`src/rtl/datapath_param.sv`:
```
// rtl/datapath_param.sv - parametrised register-file / shifter / ALU datapath
//
// Purpose: NREGS x WIDTH register file with a writeback mux, A/B operand
// registers, a 1-bit shifter on B, a 4-op ALU, a C result register and a
// Z/N/V status register.
//
// Ports:
//   clk, reset            rising-edge clock, synchronous active-high reset
//   readnum, writenum     register-file read / write index
//   write, vsel           register write enable, writeback source select
//   loada, loadb          load A / B from the read port
//   shift, asel, bsel     shifter op, A-zero select, immediate-B select
//   ALUop, loadc, loads   ALU op, load C, load status flags
//   datapath_in, mdata    immediate and memory writeback data
//   pc, sximm5            program counter, 5-bit signed immediate
//   datapath_out          contents of C
//   Z_out, N_out, V_out   status flags

module datapath_param #(
  parameter int WIDTH = 16,
  parameter int NREGS = 8,
  parameter int RW    = $clog2(NREGS),
  parameter int PC_W  = 8
) (
  input  logic             clk,
  input  logic             reset,
  input  logic [RW-1:0]    readnum,
  input  logic [RW-1:0]    writenum,
  input  logic             write,
  input  logic [1:0]       vsel,
  input  logic             loada,
  input  logic             loadb,
  input  logic [1:0]       shift,
  input  logic             asel,
  input  logic             bsel,
  input  logic [1:0]       ALUop,
  input  logic             loadc,
  input  logic             loads,
  input  logic [WIDTH-1:0] datapath_in,
  input  logic [WIDTH-1:0] mdata,
  input  logic [PC_W-1:0]  pc,
  input  logic [4:0]       sximm5,
  output logic [WIDTH-1:0] datapath_out,
  output logic             Z_out,
  output logic             N_out,
  output logic             V_out
);

  localparam int MSB = WIDTH - 1;

  logic [WIDTH-1:0] regs [NREGS];
  logic [WIDTH-1:0] a_q, b_q, c_q;
  logic             z_q, n_q, v_q;

  logic [WIDTH-1:0] wb_data, rd_data, shift_out, sximm, ain, bin, alu_out;
  logic             alu_v;

  // Writeback source; pc is zero-extended.
  always_comb begin
    wb_data = '0;
    case (vsel)
      2'b00:   wb_data = c_q;
      2'b01:   wb_data = datapath_in;
      2'b10:   wb_data[PC_W-1:0] = pc;
      default: wb_data = mdata;
    endcase
  end

  // Combinational read; a same-cycle write is only visible after the edge.
  assign rd_data = regs[readnum];

  always_comb begin
    shift_out = b_q;
    case (shift)
      2'b01:   shift_out = {b_q[MSB-1:0], 1'b0};
      2'b10:   shift_out = {1'b0, b_q[MSB:1]};
      2'b11:   shift_out = {b_q[MSB], b_q[MSB:1]};
      default: shift_out = b_q;
    endcase
  end

  assign sximm = WIDTH'($signed(sximm5));
  assign ain   = asel ? '0 : a_q;
  assign bin   = bsel ? sximm : shift_out;

  always_comb begin
    alu_out = '0;
    alu_v   = 1'b0;
    case (ALUop)
      2'b00: begin
        alu_out = ain + bin;
        alu_v   = (ain[MSB] == bin[MSB]) && (alu_out[MSB] != ain[MSB]);
      end
      2'b01: begin
        alu_out = ain + ~bin + WIDTH'(1);
        alu_v   = (ain[MSB] != bin[MSB]) && (alu_out[MSB] != ain[MSB]);
      end
      2'b10:   alu_out = ain & bin;
      default: alu_out = ~bin;
    endcase
  end

  always_ff @(posedge clk) begin
    if (reset) begin
      for (int i = 0; i < NREGS; i++) regs[i] <= '0;
      a_q <= '0;
      b_q <= '0;
      c_q <= '0;
      z_q <= 1'b0;
      n_q <= 1'b0;
      v_q <= 1'b0;
    end else begin
      if (write) regs[writenum] <= wb_data;
      if (loada) a_q <= rd_data;
      if (loadb) b_q <= rd_data;
      if (loadc) c_q <= alu_out;
      if (loads) begin
        z_q <= (alu_out == '0);
        n_q <= alu_out[MSB];
        v_q <= alu_v;
      end
    end
  end

  assign datapath_out = c_q;
  assign Z_out        = z_q;
  assign N_out        = n_q;
  assign V_out        = v_q;

endmodule

```
`config.mk`:
```
export PLATFORM = asap7
export DESIGN_NAME = datapath_param
export DESIGN_NICKNAME = d
export VERILOG_FILES = /design/src/rtl/datapath_param.sv
export SDC_FILE = /design/constraint.sdc
export NUM_CORES = 1
export LEC_CHECK = 0
export CAP_MARGIN = 20
export CORE_MARGIN = 1
export CORE_UTILIZATION = 27
export CORNER = BC
export CTS_BUF_LIST = BUFx4_ASAP7_75t_R
export CTS_CLUSTER_SIZE = 30
export DETAILED_ROUTE_END_ITERATION = 10
export DONT_BUFFER_PORTS = 1
export PLACE_DENSITY_LB_ADDON = 0.1
export SKIP_CTS_REPAIR_TIMING = 1
export SKIP_LAST_GASP = 1
export SYNTH_ARGS = -nofsm -noshare
export SYNTH_HDL_FRONTEND = slang
export SYNTH_SLANG_ARGS = --single-unit
```
`constraint.sdc`:
```
# times in ps, capacitances in fF
create_clock -name clk -period 1200 [get_ports clk]
set_input_delay 60 -clock clk [delete_from_list [all_inputs] [get_ports clk]]
set_output_delay 60 -clock clk [all_outputs]
set_load 3 [all_outputs]
```
`asap7_excerpts/config.mk`:
```
# Some lines of asap7/config.mk
# A value set with ?= is a default, which the design's own settings replace.
export DONT_USE_CELLS          = *x1p*_ASAP7* *xp*_ASAP7*
export DONT_USE_CELLS          += SDF* ICG*
export IO_PLACER_H             ?= M4
export IO_PLACER_V             ?= M5
export MIN_ROUTING_LAYER       ?= M2
export MIN_CLK_ROUTING_LAYER   ?= M4
export MAX_ROUTING_LAYER       ?= M7
```
`asap7_excerpts/tech.lef`:
```
# Some lines of asap7/lef/asap7_tech_1x_201209.lef
LAYER M2
  TYPE ROUTING ;
  DIRECTION HORIZONTAL ;
  WIDTH 0.018 ;
  PITCH 0.045 0.036 ;
END M2
LAYER M3
  TYPE ROUTING ;
  DIRECTION VERTICAL ;
  PITCH 0.036 ;
  WIDTH 0.018 ;
END M3
LAYER M4
  TYPE ROUTING ;
  DIRECTION HORIZONTAL ;
  PITCH 0.048 ;
  WIDTH 0.024 ;
END M4
LAYER M5
  TYPE ROUTING ;
  DIRECTION VERTICAL ;
  PITCH 0.048 ;
  WIDTH 0.024 ;
END M5
LAYER M6
  TYPE ROUTING ;
  DIRECTION HORIZONTAL ;
  PITCH 0.064 ;
  WIDTH 0.032 ;
END M6
LAYER M7
  TYPE ROUTING ;
  DIRECTION VERTICAL ;
  PITCH 0.064 ;
  WIDTH 0.032 ;
  TYPE ROUTING ;
  DIRECTION VERTICAL ;
END M7
# Some lines of asap7/lef/asap7sc7p5t_28_R_1x_220121a.lef
SITE asap7sc7p5t
  CLASS CORE ;
  SIZE 0.054 BY 0.270 ;
END asap7sc7p5t
```
`asap7_excerpts/setRC.tcl`:
```
# Some lines of asap7/setRC.tcl
# kohm/um and fF/um, for estimates until the routed wires are extracted.
set_layer_rc -layer M2 -resistance 4.62311E-02 -capacitance 1.84542E-01
set_layer_rc -layer M3 -resistance 3.63251E-02 -capacitance 1.53955E-01
set_layer_rc -layer M4 -resistance 2.03083E-02 -capacitance 1.89434E-01
set_layer_rc -layer M5 -resistance 1.93005E-02 -capacitance 1.71593E-01
set_layer_rc -layer M6 -resistance 1.18619E-02 -capacitance 1.76146E-01
set_layer_rc -layer M7 -resistance 1.25311E-02 -capacitance 1.47030E-01
set_wire_rc -signal -resistance 3.23151E-02 -capacitance 1.73323E-01
set_wire_rc -clock -resistance 5.13971E-02 -capacitance 1.44549E-01
```
`asap7_excerpts/cells.lib`:
```
/* Parts of the Liberty data used for synthesis and timing (excerpt, values as in the source). It
   holds, for a selection of cell families, the type with the most instances after synthesis. Some
   cells of the worst setup path after layout are included. Delay tables are given for some arcs of
   that path, cut to the rows and columns near its slews and loads. Of an arc's conditions, only
   those that set its delay on the path are kept. The other tables are samples, cut to their first
   index points. All files have the units and conditions of the first. Everything else is left out.
   */
/* asap7/lib/NLDM/asap7sc7p5t_AO_RVT_FF_nldm_211120.lib.gz */
library (asap7sc7p5t_AO_RVT_FF_nldm_211120) {
  delay_model : table_lookup;
  capacitive_load_unit (1,ff);
  leakage_power_unit : "1pW";
  time_unit : "1ps";
  voltage_unit : "1V";
  nom_temperature : 0;
  nom_voltage : 0.77;
  operating_conditions (PVT_0P77V_0C) {
    process : 1;
    temperature : 0;
    voltage : 0.77;
  }
  lu_table_template (delay_template_7x7_x1) {
    variable_1 : input_net_transition;
    variable_2 : total_output_net_capacitance;
  }
  power_lut_template (power_template_7x7_x1) {
    variable_1 : input_transition_time;
    variable_2 : total_output_net_capacitance;
  }
  cell (AO21x1_ASAP7_75t_R) {
    area : 0.08748;
    leakage_power () {
      value : 82.0151;
    }
    pin (Y) {
      direction : output;
      function : "(A1 * A2) + (B)";
      max_capacitance : 46.08;
      timing () {
        related_pin : "A1";
        timing_sense : positive_unate;
        timing_type : combinational;
        cell_fall (delay_template_7x7_x1) {
          index_1 ("10, 20, 40");
          index_2 ("1.44, 2.88");
          values ( \
            "17.9323, 21.7202", \
            "20.8265, 24.6215", \
            "25.0844, 28.9883" \
          );
        }
      }
      internal_power () {
        related_pin : "B";
        when : "(!A1 * !A2)";
        rise_power (power_template_7x7_x1) {
          index_1 ("5, 10");
          index_2 ("0.72, 1.44, 2.88");
          values ( \
            "0.124563, 0.130423, 0.135505", \
            "0.118582, 0.123404, 0.128664" \
          );
        }
      }
    }
    pin (A1) {
      direction : input;
      capacitance : 0.620008;
    }
    pin (A2) {
      direction : input;
      capacitance : 0.634173;
    }
    pin (B) {
      direction : input;
      capacitance : 0.634463;
    }
  }
}
/* asap7/lib/NLDM/asap7sc7p5t_INVBUF_RVT_FF_nldm_220122.lib.gz */
library (asap7sc7p5t_INVBUF_RVT_FF_nldm_211120) {
  cell (INVx1_ASAP7_75t_R) {
    area : 0.04374;
    leakage_power () {
      value : 32.6162;
    }
    pin (Y) {
      direction : output;
      function : "!A";
      max_capacitance : 46.08;
    }
    pin (A) {
      direction : input;
      capacitance : 0.683716;
    }
  }
}
/* asap7/lib/NLDM/asap7sc7p5t_OA_RVT_FF_nldm_211120.lib.gz */
library (asap7sc7p5t_OA_RVT_FF_nldm_211120) {
  lu_table_template (delay_template_7x7_x1) {
    variable_1 : input_net_transition;
    variable_2 : total_output_net_capacitance;
  }
  cell (OAI22x1_ASAP7_75t_R) {
    area : 0.1458;
    pin (Y) {
      direction : output;
      function : "(!A1 * !A2) + (!B1 * !B2)";
      max_capacitance : 46.08;
      timing () {
        related_pin : "B1";
        timing_sense : negative_unate;
        timing_type : combinational;
        when : "(A1 * A2 * !B2)";
        cell_rise (delay_template_7x7_x1) {
          index_1 ("5, 10, 20");
          index_2 ("1.44, 2.88, 5.76, 11.52");
          values ( \
            "10.9483, 14.6566, 22.0105, 36.6441", \
            "12.1332, 15.8606, 23.193, 37.9026", \
            "14.3653, 18.1812, 25.6283, 40.3101" \
          );
        }
      }
    }
    pin (A1) {
      direction : input;
      capacitance : 1.19764;
    }
    pin (A2) {
      direction : input;
      capacitance : 1.33519;
    }
    pin (B1) {
      direction : input;
      capacitance : 1.10439;
    }
    pin (B2) {
      direction : input;
      capacitance : 1.24926;
    }
  }
}
/* asap7/lib/NLDM/asap7sc7p5t_SIMPLE_RVT_FF_nldm_211120.lib.gz */
library (asap7sc7p5t_SIMPLE_RVT_FF_nldm_250407) {
  lu_table_template (delay_template_7x7) {
    variable_1 : input_net_transition;
    variable_2 : total_output_net_capacitance;
  }
  cell (AND5x1_ASAP7_75t_R) {
    area : 0.11664;
    pin (Y) {
      direction : output;
      function : "(A * B * C * D * E)";
      max_capacitance : 368.64;
      timing () {
        related_pin : "A";
        timing_sense : positive_unate;
        timing_type : combinational;
        cell_rise (delay_template_7x7) {
          index_1 ("20, 40");
          index_2 ("5.76, 11.52");
          values ( \
            "42.3615, 58.2987", \
            "46.6316, 62.6199" \
          );
        }
      }
    }
    pin (A) {
      direction : input;
      capacitance : 0.565781;
    }
    pin (B) {
      direction : input;
      capacitance : 0.521039;
    }
    pin (C) {
      direction : input;
      capacitance : 0.519626;
    }
    pin (D) {
      direction : input;
      capacitance : 0.519304;
    }
    pin (E) {
      direction : input;
      capacitance : 0.560405;
    }
  }
  cell (FAx1_ASAP7_75t_R) {
    area : 0.20412;
    pin (CON) {
      direction : output;
      function : "(!A * !B) + (!A * !CI) + (!B * !CI)";
      max_capacitance : 46.08;
      timing () {
        related_pin : "A";
        timing_sense : negative_unate;
        timing_type : combinational;
        when : "(B * !CI)";
        cell_rise (delay_template_7x7) {
          index_1 ("20, 40");
          index_2 ("2.88, 5.76");
          values ( \
            "29.188, 44.1122", \
            "33.9715, 48.9465" \
          );
        }
      }
    }
    pin (SN) {
      direction : output;
      function : "(A * B * !CI) + (A * !B * CI) + (!A * B * CI) + (!A * !B * !CI)";
      max_capacitance : 46.08;
    }
    pin (A) {
      direction : input;
      capacitance : 2.04328;
    }
    pin (B) {
      direction : input;
      capacitance : 2.24198;
    }
    pin (CI) {
      direction : input;
      capacitance : 1.65129;
    }
  }
  cell (NAND3x1_ASAP7_75t_R) {
    area : 0.16038;
    pin (Y) {
      direction : output;
      function : "(!A) + (!B) + (!C)";
      max_capacitance : 46.08;
      timing () {
        related_pin : "C";
        timing_sense : negative_unate;
        timing_type : combinational;
        cell_rise (delay_template_7x7) {
          index_1 ("10, 20, 40");
          index_2 ("0.72, 1.44");
          values ( \
            "12.5021, 14.5585", \
            "15.8824, 17.9823", \
            "21.3146, 23.981" \
          );
        }
      }
    }
    pin (A) {
      direction : input;
      capacitance : 1.42068;
    }
    pin (B) {
      direction : input;
      capacitance : 1.38196;
    }
    pin (C) {
      direction : input;
      capacitance : 1.33341;
    }
  }
}
/* asap7/lib/NLDM/asap7sc7p5t_SEQ_RVT_FF_nldm_220123.lib */
library (asap7sc7p5t_SEQ_RVT_FF_nldm_220123) {
  lu_table_template (delay_template_7x7) {
    variable_1 : input_net_transition;
    variable_2 : total_output_net_capacitance;
  }
  power_lut_template (passive_power_template_7x1) {
    variable_1 : input_transition_time;
  }
  cell (DFFHQNx1_ASAP7_75t_R) {
    area : 0.2916;
    leakage_power () {
      value : 150.698;
    }
    pin (QN) {
      direction : output;
      function : "IQN";
      max_capacitance : 46.08;
      timing () {
        related_pin : "CLK";
        timing_sense : non_unate;
        timing_type : rising_edge;
        cell_rise (delay_template_7x7) {
          index_1 ("20, 40");
          index_2 ("1.44, 2.88");
          values ( \
            "41.225, 46.6707", \
            "44.9369, 50.3807" \
          );
        }
      }
    }
    pin (CLK) {
      direction : input;
      capacitance : 0.52201;
      internal_power () {
        when : "(!D * !QN)";
        fall_power (passive_power_template_7x1) {
          index_1 ("5, 10, 20");
          values ( \
            "0.729938, 0.724046, 0.718802" \
          );
        }
      }
    }
    pin (D) {
      direction : input;
      capacitance : 0.62135;
    }
    ff (IQN,IQNN) {
      clocked_on : "CLK";
      next_state : "!D";
    }
  }
}
```
[Word-level counts from Yosys, hierarchy flattened]
Memories as Yosys holds them, arrays and structs flattened.
Cells that the tools add are included.
Widths: inputs -> output; s select.
Cells by class
  bitwise logic cells: 2
  equal/unequal tests: 11
  reduce and logical (&&, ||, !) cells: 6
  mux-type cells: 15
  $add $sub $neg: 3
Operators by type and width (number)
  $pmux 16 s3: 2
  $mux 16: 3
  $pmux 8 s3: 2
  $add 16x16->16: 2
  $add 16x1->16 const B: 1
  $and 16x16->16: 1
  $logic_not 16->1: 1
  $not 16->16: 1
  $reduce_or 16->1: 1
  $eq 2x2->1 const B: 4
  $eq 2x1->1 const B: 3
  $mux 1: 6
  $logic_not 2->1: 2
  $mux 3: 1
  $ne 1x1->1: 3
  $logic_and 1x1->1: 2
  $pmux 1 s2: 1
  $eq 1x1->1: 1
Storage, ports and cells
  memory bits (writable): 128
  register bits after elaboration: 51
  bits of input ports: 66
  memories kept: 1
Memory list
  regs: depth 8, bits a word 16, read ports 1, clocked after Yosys merged registers in 0, write ports 8, line 51  | logic [WIDTH-1:0] regs [NREGS];

[Logic depth before layout (Yosys ltp)]
  word-level depth: 9
  depth in mapped cells: 18
  gate-level depth less buffers: 16

[Worst setup path after synthesis]
OpenSTA, ideal clock, no wires.
  path kind: in2reg
  from: input port shift[0]
  to: register z_q, in the netlist Z_out
  path slack: 766.3 ps
  arrival time: 418.4 ps
  stages: 18
  data required time: 1184.7 ps
  cell sequence: BUFx6f BUFx3 NAND2x1 OA211x2 OAI22x1 INVx1 FAx1 INVx1 FAx1 INVx1 OA211x2 AO221x1 AO21x1 AO21x1 NAND3x1 AND5x1 AND3x1 AO32x2
Between the ends
  cells in the longest elaborated chain, start to end: 8
  elaborated cells between the ends (all ways): 12
RTL lines
  start, declared: line 33  | input logic [1:0] shift,
  $eq 2x2->1 / $eq 2x1->1 (equally long branches): line 74  | case (shift)
  $pmux 16 s3 (*): line 74
  $mux 16 (*): line 84  | assign bin = bsel ? sximm : shift_out;
  $not 16->16: line 95, 99
  $add 16x16->16: line 95  | alu_out = ain + ~bin + WIDTH'(1);
  $add 16x1->16: line 95
  $pmux 16 s3 (*): line 89  | case (ALUop)
  $logic_not 16->1 (*): line 118  | z_q <= (alu_out == '0);
  end signal, assigned: line 118
  end, declared: line 53  | logic z_q, n_q, v_q;
Every way passes the cells marked *; elsewhere a longest branch is shown, timed or not.
A chain may end at the register's enable or synchronous reset.

[Worst setup path after layout]
  from: register b_q[0]
  to: register z_q, in the netlist Z_out
Between the ends
  cells in the longest elaborated chain, start to end: 7
  elaborated cells between the ends (all ways): 9
RTL lines
  start, declared: line 52  | logic [WIDTH-1:0] a_q, b_q, c_q;
  start signal, assigned: line 115  | if (loadb) b_q <= rd_data;
  $pmux 16 s3 (*): line 74
  $mux 16 (*): line 84
  $not 16->16: line 95, 99
  $add 16x16->16: line 95
  $add 16x1->16: line 95
  $pmux 16 s3 (*): line 89
  $logic_not 16->1 (*): line 118
Marks and branches as above.

[Use of the excerpt's cells after synthesis]
Instances and area
  AO21x1: number 212, area 18.546 µm²
  DFFHQNx1: number 179, area 52.196 µm²
  INVx1: number 174, area 7.611 µm²
  NAND3x1: number 4, area 0.642 µm²
  AND5x1: number 4, area 0.467 µm²
  FAx1: number 3, area 0.612 µm²
  OAI22x1: number 3, area 0.437 µm²
  types not in the excerpt (42): number 960, area 98.896 µm²
  total: number 1539, area 179.407 µm²

[Worst setup path after layout, arc by arc]
Loads are pin plus wire capacitance. Wire resistance can move a delay away from a plain table lookup.
Launch
  path kind: reg2reg
  launch clock arrival: 62.6 ps
Arcs
  DFFHQNx1: arc CLK->QN, edges rise->rise, input wire delay 0.0 ps, slew at the input 22.6 ps, load capacitance 2.73 fF, cell delay 46.5 ps, output arrival 109.1 ps
  NAND2x1: arc A->Y, edges rise->fall, input wire delay 0.2 ps, slew at the input 25.2 ps, load capacitance 0.51 fF, cell delay 7.4 ps, output arrival 116.6 ps
  OA211x2: arc C->Y, edges fall->fall, input wire delay 0.0 ps, slew at the input 7.5 ps, load capacitance 1.18 fF, cell delay 27.3 ps, output arrival 144.0 ps
  OAI22x1: arc B1->Y, edges fall->rise, input wire delay 0.1 ps, slew at the input 10.4 ps, load capacitance 3.24 fF, cell delay 16.7 ps, output arrival 160.8 ps
  INVx1: arc A->Y, edges rise->fall, input wire delay 0.4 ps, slew at the input 28.1 ps, load capacitance 5.24 fF, cell delay 22.1 ps, output arrival 183.3 ps
  FAx1: arc B->CON, edges fall->rise, input wire delay 0.3 ps, slew at the input 32.0 ps, load capacitance 0.72 fF, cell delay 22.4 ps, output arrival 206.0 ps
  INVx1: arc A->Y, edges rise->fall, input wire delay 0.0 ps, slew at the input 28.6 ps, load capacitance 2.84 fF, cell delay 16.0 ps, output arrival 222.0 ps
  FAx1: arc A->CON, edges fall->rise, input wire delay 0.2 ps, slew at the input 20.6 ps, load capacitance 3.84 fF, cell delay 34.2 ps, output arrival 256.4 ps
  INVx1: arc A->Y, edges rise->fall, input wire delay 0.3 ps, slew at the input 60.6 ps, load capacitance 0.54 fF, cell delay 9.4 ps, output arrival 266.1 ps
  OA211x2: arc C->Y, edges fall->fall, input wire delay 0.0 ps, slew at the input 12.9 ps, load capacitance 0.67 fF, cell delay 28.1 ps, output arrival 294.2 ps
  AO221x1: arc C->Y, edges fall->fall, input wire delay 0.1 ps, slew at the input 9.2 ps, load capacitance 5.91 fF, cell delay 35.6 ps, output arrival 329.9 ps
  AO21x1: arc A1->Y, edges fall->fall, input wire delay 1.9 ps, slew at the input 36.5 ps, load capacitance 1.68 fF, cell delay 24.9 ps, output arrival 356.7 ps
  AO21x1: arc A1->Y, edges fall->fall, input wire delay 0.2 ps, slew at the input 12.6 ps, load capacitance 2.27 fF, cell delay 20.7 ps, output arrival 377.7 ps
  NAND3x1: arc C->Y, edges fall->rise, input wire delay 0.2 ps, slew at the input 15.0 ps, load capacitance 0.76 fF, cell delay 14.3 ps, output arrival 392.2 ps
  AND5x1: arc A->Y, edges rise->rise, input wire delay 0.1 ps, slew at the input 21.0 ps, load capacitance 2.06 fF, cell delay 32.3 ps, output arrival 424.5 ps
  AND3x1: arc B->Y, edges rise->rise, input wire delay 0.1 ps, slew at the input 19.6 ps, load capacitance 0.56 fF, cell delay 18.9 ps, output arrival 443.6 ps
  AO32x2: arc A2->Y, edges rise->rise, input wire delay 0.1 ps, slew at the input 8.3 ps, load capacitance 0.68 fF, cell delay 19.9 ps, output arrival 463.6 ps
At the end point
  arrival time: 463.6 ps
  data required time: 1254.5 ps
  path slack: 790.9 ps

==> qor.txt <==
Routability-driven placement congestion ratio: 0.580
Hold Path Origin: loada
Max clock buf depth: 2
Num CTS Buffers: 17
Post-Place Cells: 1671
Worst-path clk slew: 23 ps
Remaining DRCs: 0
Leakage: 120 nW
Buf/Inv on CP: 3
Cell Rows: 95
Fin. Hold Viols: 0
Worst EP required: 1254 ps
Slowest CP cell: DFFHQNx1
Crit path cell chain: NAND2x1, OA211x2, OAI22x1, INVx1, FAx1, INVx1, FAx1, INVx1, OA211x2, AO221x1, AO21x1, AO21x1, NAND3x1, AND5x1, AND3x1, AO32x2
Synth Net Count: 1608
Fin util: 0.276
Slew headroom: -0.0788
Period utilization: 0.341
Startpoint type of the worst setup path: flop
Number of distinct library cells after synthesis: 49
Mapped Cells: 1539
First-pass GRT wire length: 7.25 mm
Critical path depth: 16
Die area: 772 sq um
Routed len/inst: 3.00 um
All-Layer GR Usage: 0.0787
Vias/cell: 7.77
Setup crit end kind: flop
Period minus WS final: 409 ps
Critical path's top delay family: compound AO/OA/AOI/OAI gates
Initial Util: 0.272
Ys Warns: 1
Setup Skew: 6.85 ps
Detailed Route WL: 5.12 mm
Syn avg cell area: 0.117 sq um
Synth Flop Type: DFFHQNx1
Area Overhead vs Synth: 1.58%
Hold Path Cell Cnt: 1
Die X: 27.8 um
Share of post-route cells with drive strength above 1: 0.329
GRT overflow: 0
Worst slew pin tran: 345 ps
Vias: 13200
Slowest cell delay on critical path: 47 ps
Seq/Total Area, Yosys: 0.291
Slew Limit Fails: 28
Critical path fanouts, max: 4
Port bufs: 0
Pre-antenna DRT Iters: 4
Failing checks: max-slew violations
Worst-skew pair later-pin latency: 65 ps
Core ar.: 659 sq um
Seq cells post-synth: 179
RSZ-0062 raised after global routing: false
Syn Std Cell Area: 179 sq um
Post-Layout Cell Count: 1705
Peak supply drop: 840 uV
Crit-path most repeated cell: INVx1
Pin count of the biggest net entering global routing: 135
Worst EP arrival: 464 ps
Crit Path Class: flop to flop
PD cells: 2880 mW/mm^2
CTS H-Tree Depth: 4
Vias in the first global route: 11600
Sum of negative setup slack: 0 ps
Diode count: 0
Status: complete, but fails checks
Number of max-cap violations: 0
# nets final: 1523
Final setup viols: 0
Async SR Flop Fraction: 0
Root Buffer: BUFx4
CP startpoint: b_q[0]
DIE HEIGHT: 27.8 um
DP Wirelength: 3.52 mm
CTS tree: done
# clock sinks: 179
RR Startpoint: b_q[0]
Max Clk Rate: 2440 MHz
Antenna Nets Post-Route: 0
Number of top-level pins: 85
DRT iter0 DRCs: 284
Reg2Reg Depth: 16
Type of the most critical hold path: primary input to flop
-- area by class of cell --
cell class	instances	area (sq um)
Fill cell	3074	477
Multi-Input combinational cell	1071	111
Sequential cell	179	52.2
Inverter	177	7.80
Tap cell	238	6.94
Clock inverter	13	2.10
Clock buffer	19	1.94
Timing Repair Buffer	8	0.671
-- final timing paths --
kind | end | slack (ps)
setup / recovery | Z_out | 791
hold reg to reg | datapath_out[9] | 42
hold / removal | a_q[2] | 8
setup reg to reg | Z_out | 791
-- cell usage in the layout (no fill, tap or decap), types with 9 or more instances in the layout --
cell / instances
BUFx4: 19
OR4x1: 15
DFFHQNx1: 179
AOI211x1: 10
MAJx2: 15
AOI21x1: 9
AND2x2: 114
NOR2x1: 40
OA21x2: 106
OAI21x1: 59
OR2x2: 51
AND3x1: 26
AO22x1: 9
AO21x1: 212
OA211x2: 94
OR3x1: 109
NAND2x1: 93
XNOR2x2: 21
INVx1: 174
OA31x2: 9
-- per-stage QoR --
step | power, mW | instance area [sq um] | worst slack [ps] | hold slack (ps)
CTS | 0.528 | 182 | 793 | -12.0
detailed placement | 0.394 | 178 | 756 | 42.4
finish | 0.525 | 182 | 791 | 7.72
floorplan | 0.389 | 179 | 766 | 40.2
global placement | 0.394 | 178 | 756 | 42.2
global route | 0.542 | 182 | 777 | 0.975
-- metal layers --
layer  track usage  routed length [um]  up-vias
M7               0                   0        -
M6               0                   0        0
M5          0.0204                 146        0
M4          0.0181                 244      104
M3           0.157                2460      480
M2           0.187                2260     7526
M1               -                   -     5135
-- worst reg2reg max path: stages, from the launching register on --
cell and delay, ps:
DFFHQNx1 47, NAND2x1 8, OA211x2 27, OAI22x1 17, INVx1 22, FAx1 23
INVx1 16, FAx1 34, INVx1 10, OA211x2 28, AO221x1 36, AO21x1 27
AO21x1 21, NAND3x1 15, AND5x1 32, AND3x1 19, AO32x2 20
-- synthesized netlist by cell type, types with 5 or more instances --
master,n,area (sq um)
AND2x2,114,9.97
AND3x1,26,2.27
AND4x1,8,0.816
AO211x2,8,1.87
AO21x1,212,18.5
AO221x1,8,1.17
AO22x1,9,1.18
AO31x2,8,1.87
AO32x1,6,0.700
AOI211x1,10,1.75
AOI21x1,9,1.05
BUFx2,102,7.44
BUFx6f,5,0.729
DFFHQNx1,179,52.2
INVx1,174,7.61
MAJx2,15,1.97
NAND2x1,93,8.14
NOR2x1,40,3.50
OA211x2,94,11.0
OA21x2,106,10.8
OA31x2,9,1.97
OAI21x1,59,6.88
OR2x2,51,4.46
OR3x1,109,9.54
OR4x1,15,1.53
XNOR2x2,21,3.37
-- registers in the layout (all words and copies together) (netlist names) --
signal / cells
N_out: 1
V_out: 1
Z_out: 1
a_q: 16
b_q: 16
datapath_out: 16
regs: 128
-- where the power goes --
part	leakage (nW)	internal [mW]	switching, mW
Clock	2.41	0.0461	0.0935
Sequential	29.2	0.236	0.00723
Combinational	88.4	0.0685	0.0734
Total	120	0.350	0.174
-- cell families after synthesis --
family | Yosys count | synth area share
adders and majority gates | 18 | 0.0144
xor gates and xnor gates | 24 | 0.0215
AOI/OAI and AO/OA | 549 | 0.338
buffers and inverters | 289 | 0.0926
and+or+nand+nor | 480 | 0.243
DFF | 179 | 0.291
Power figures use the tool's default switching activity.
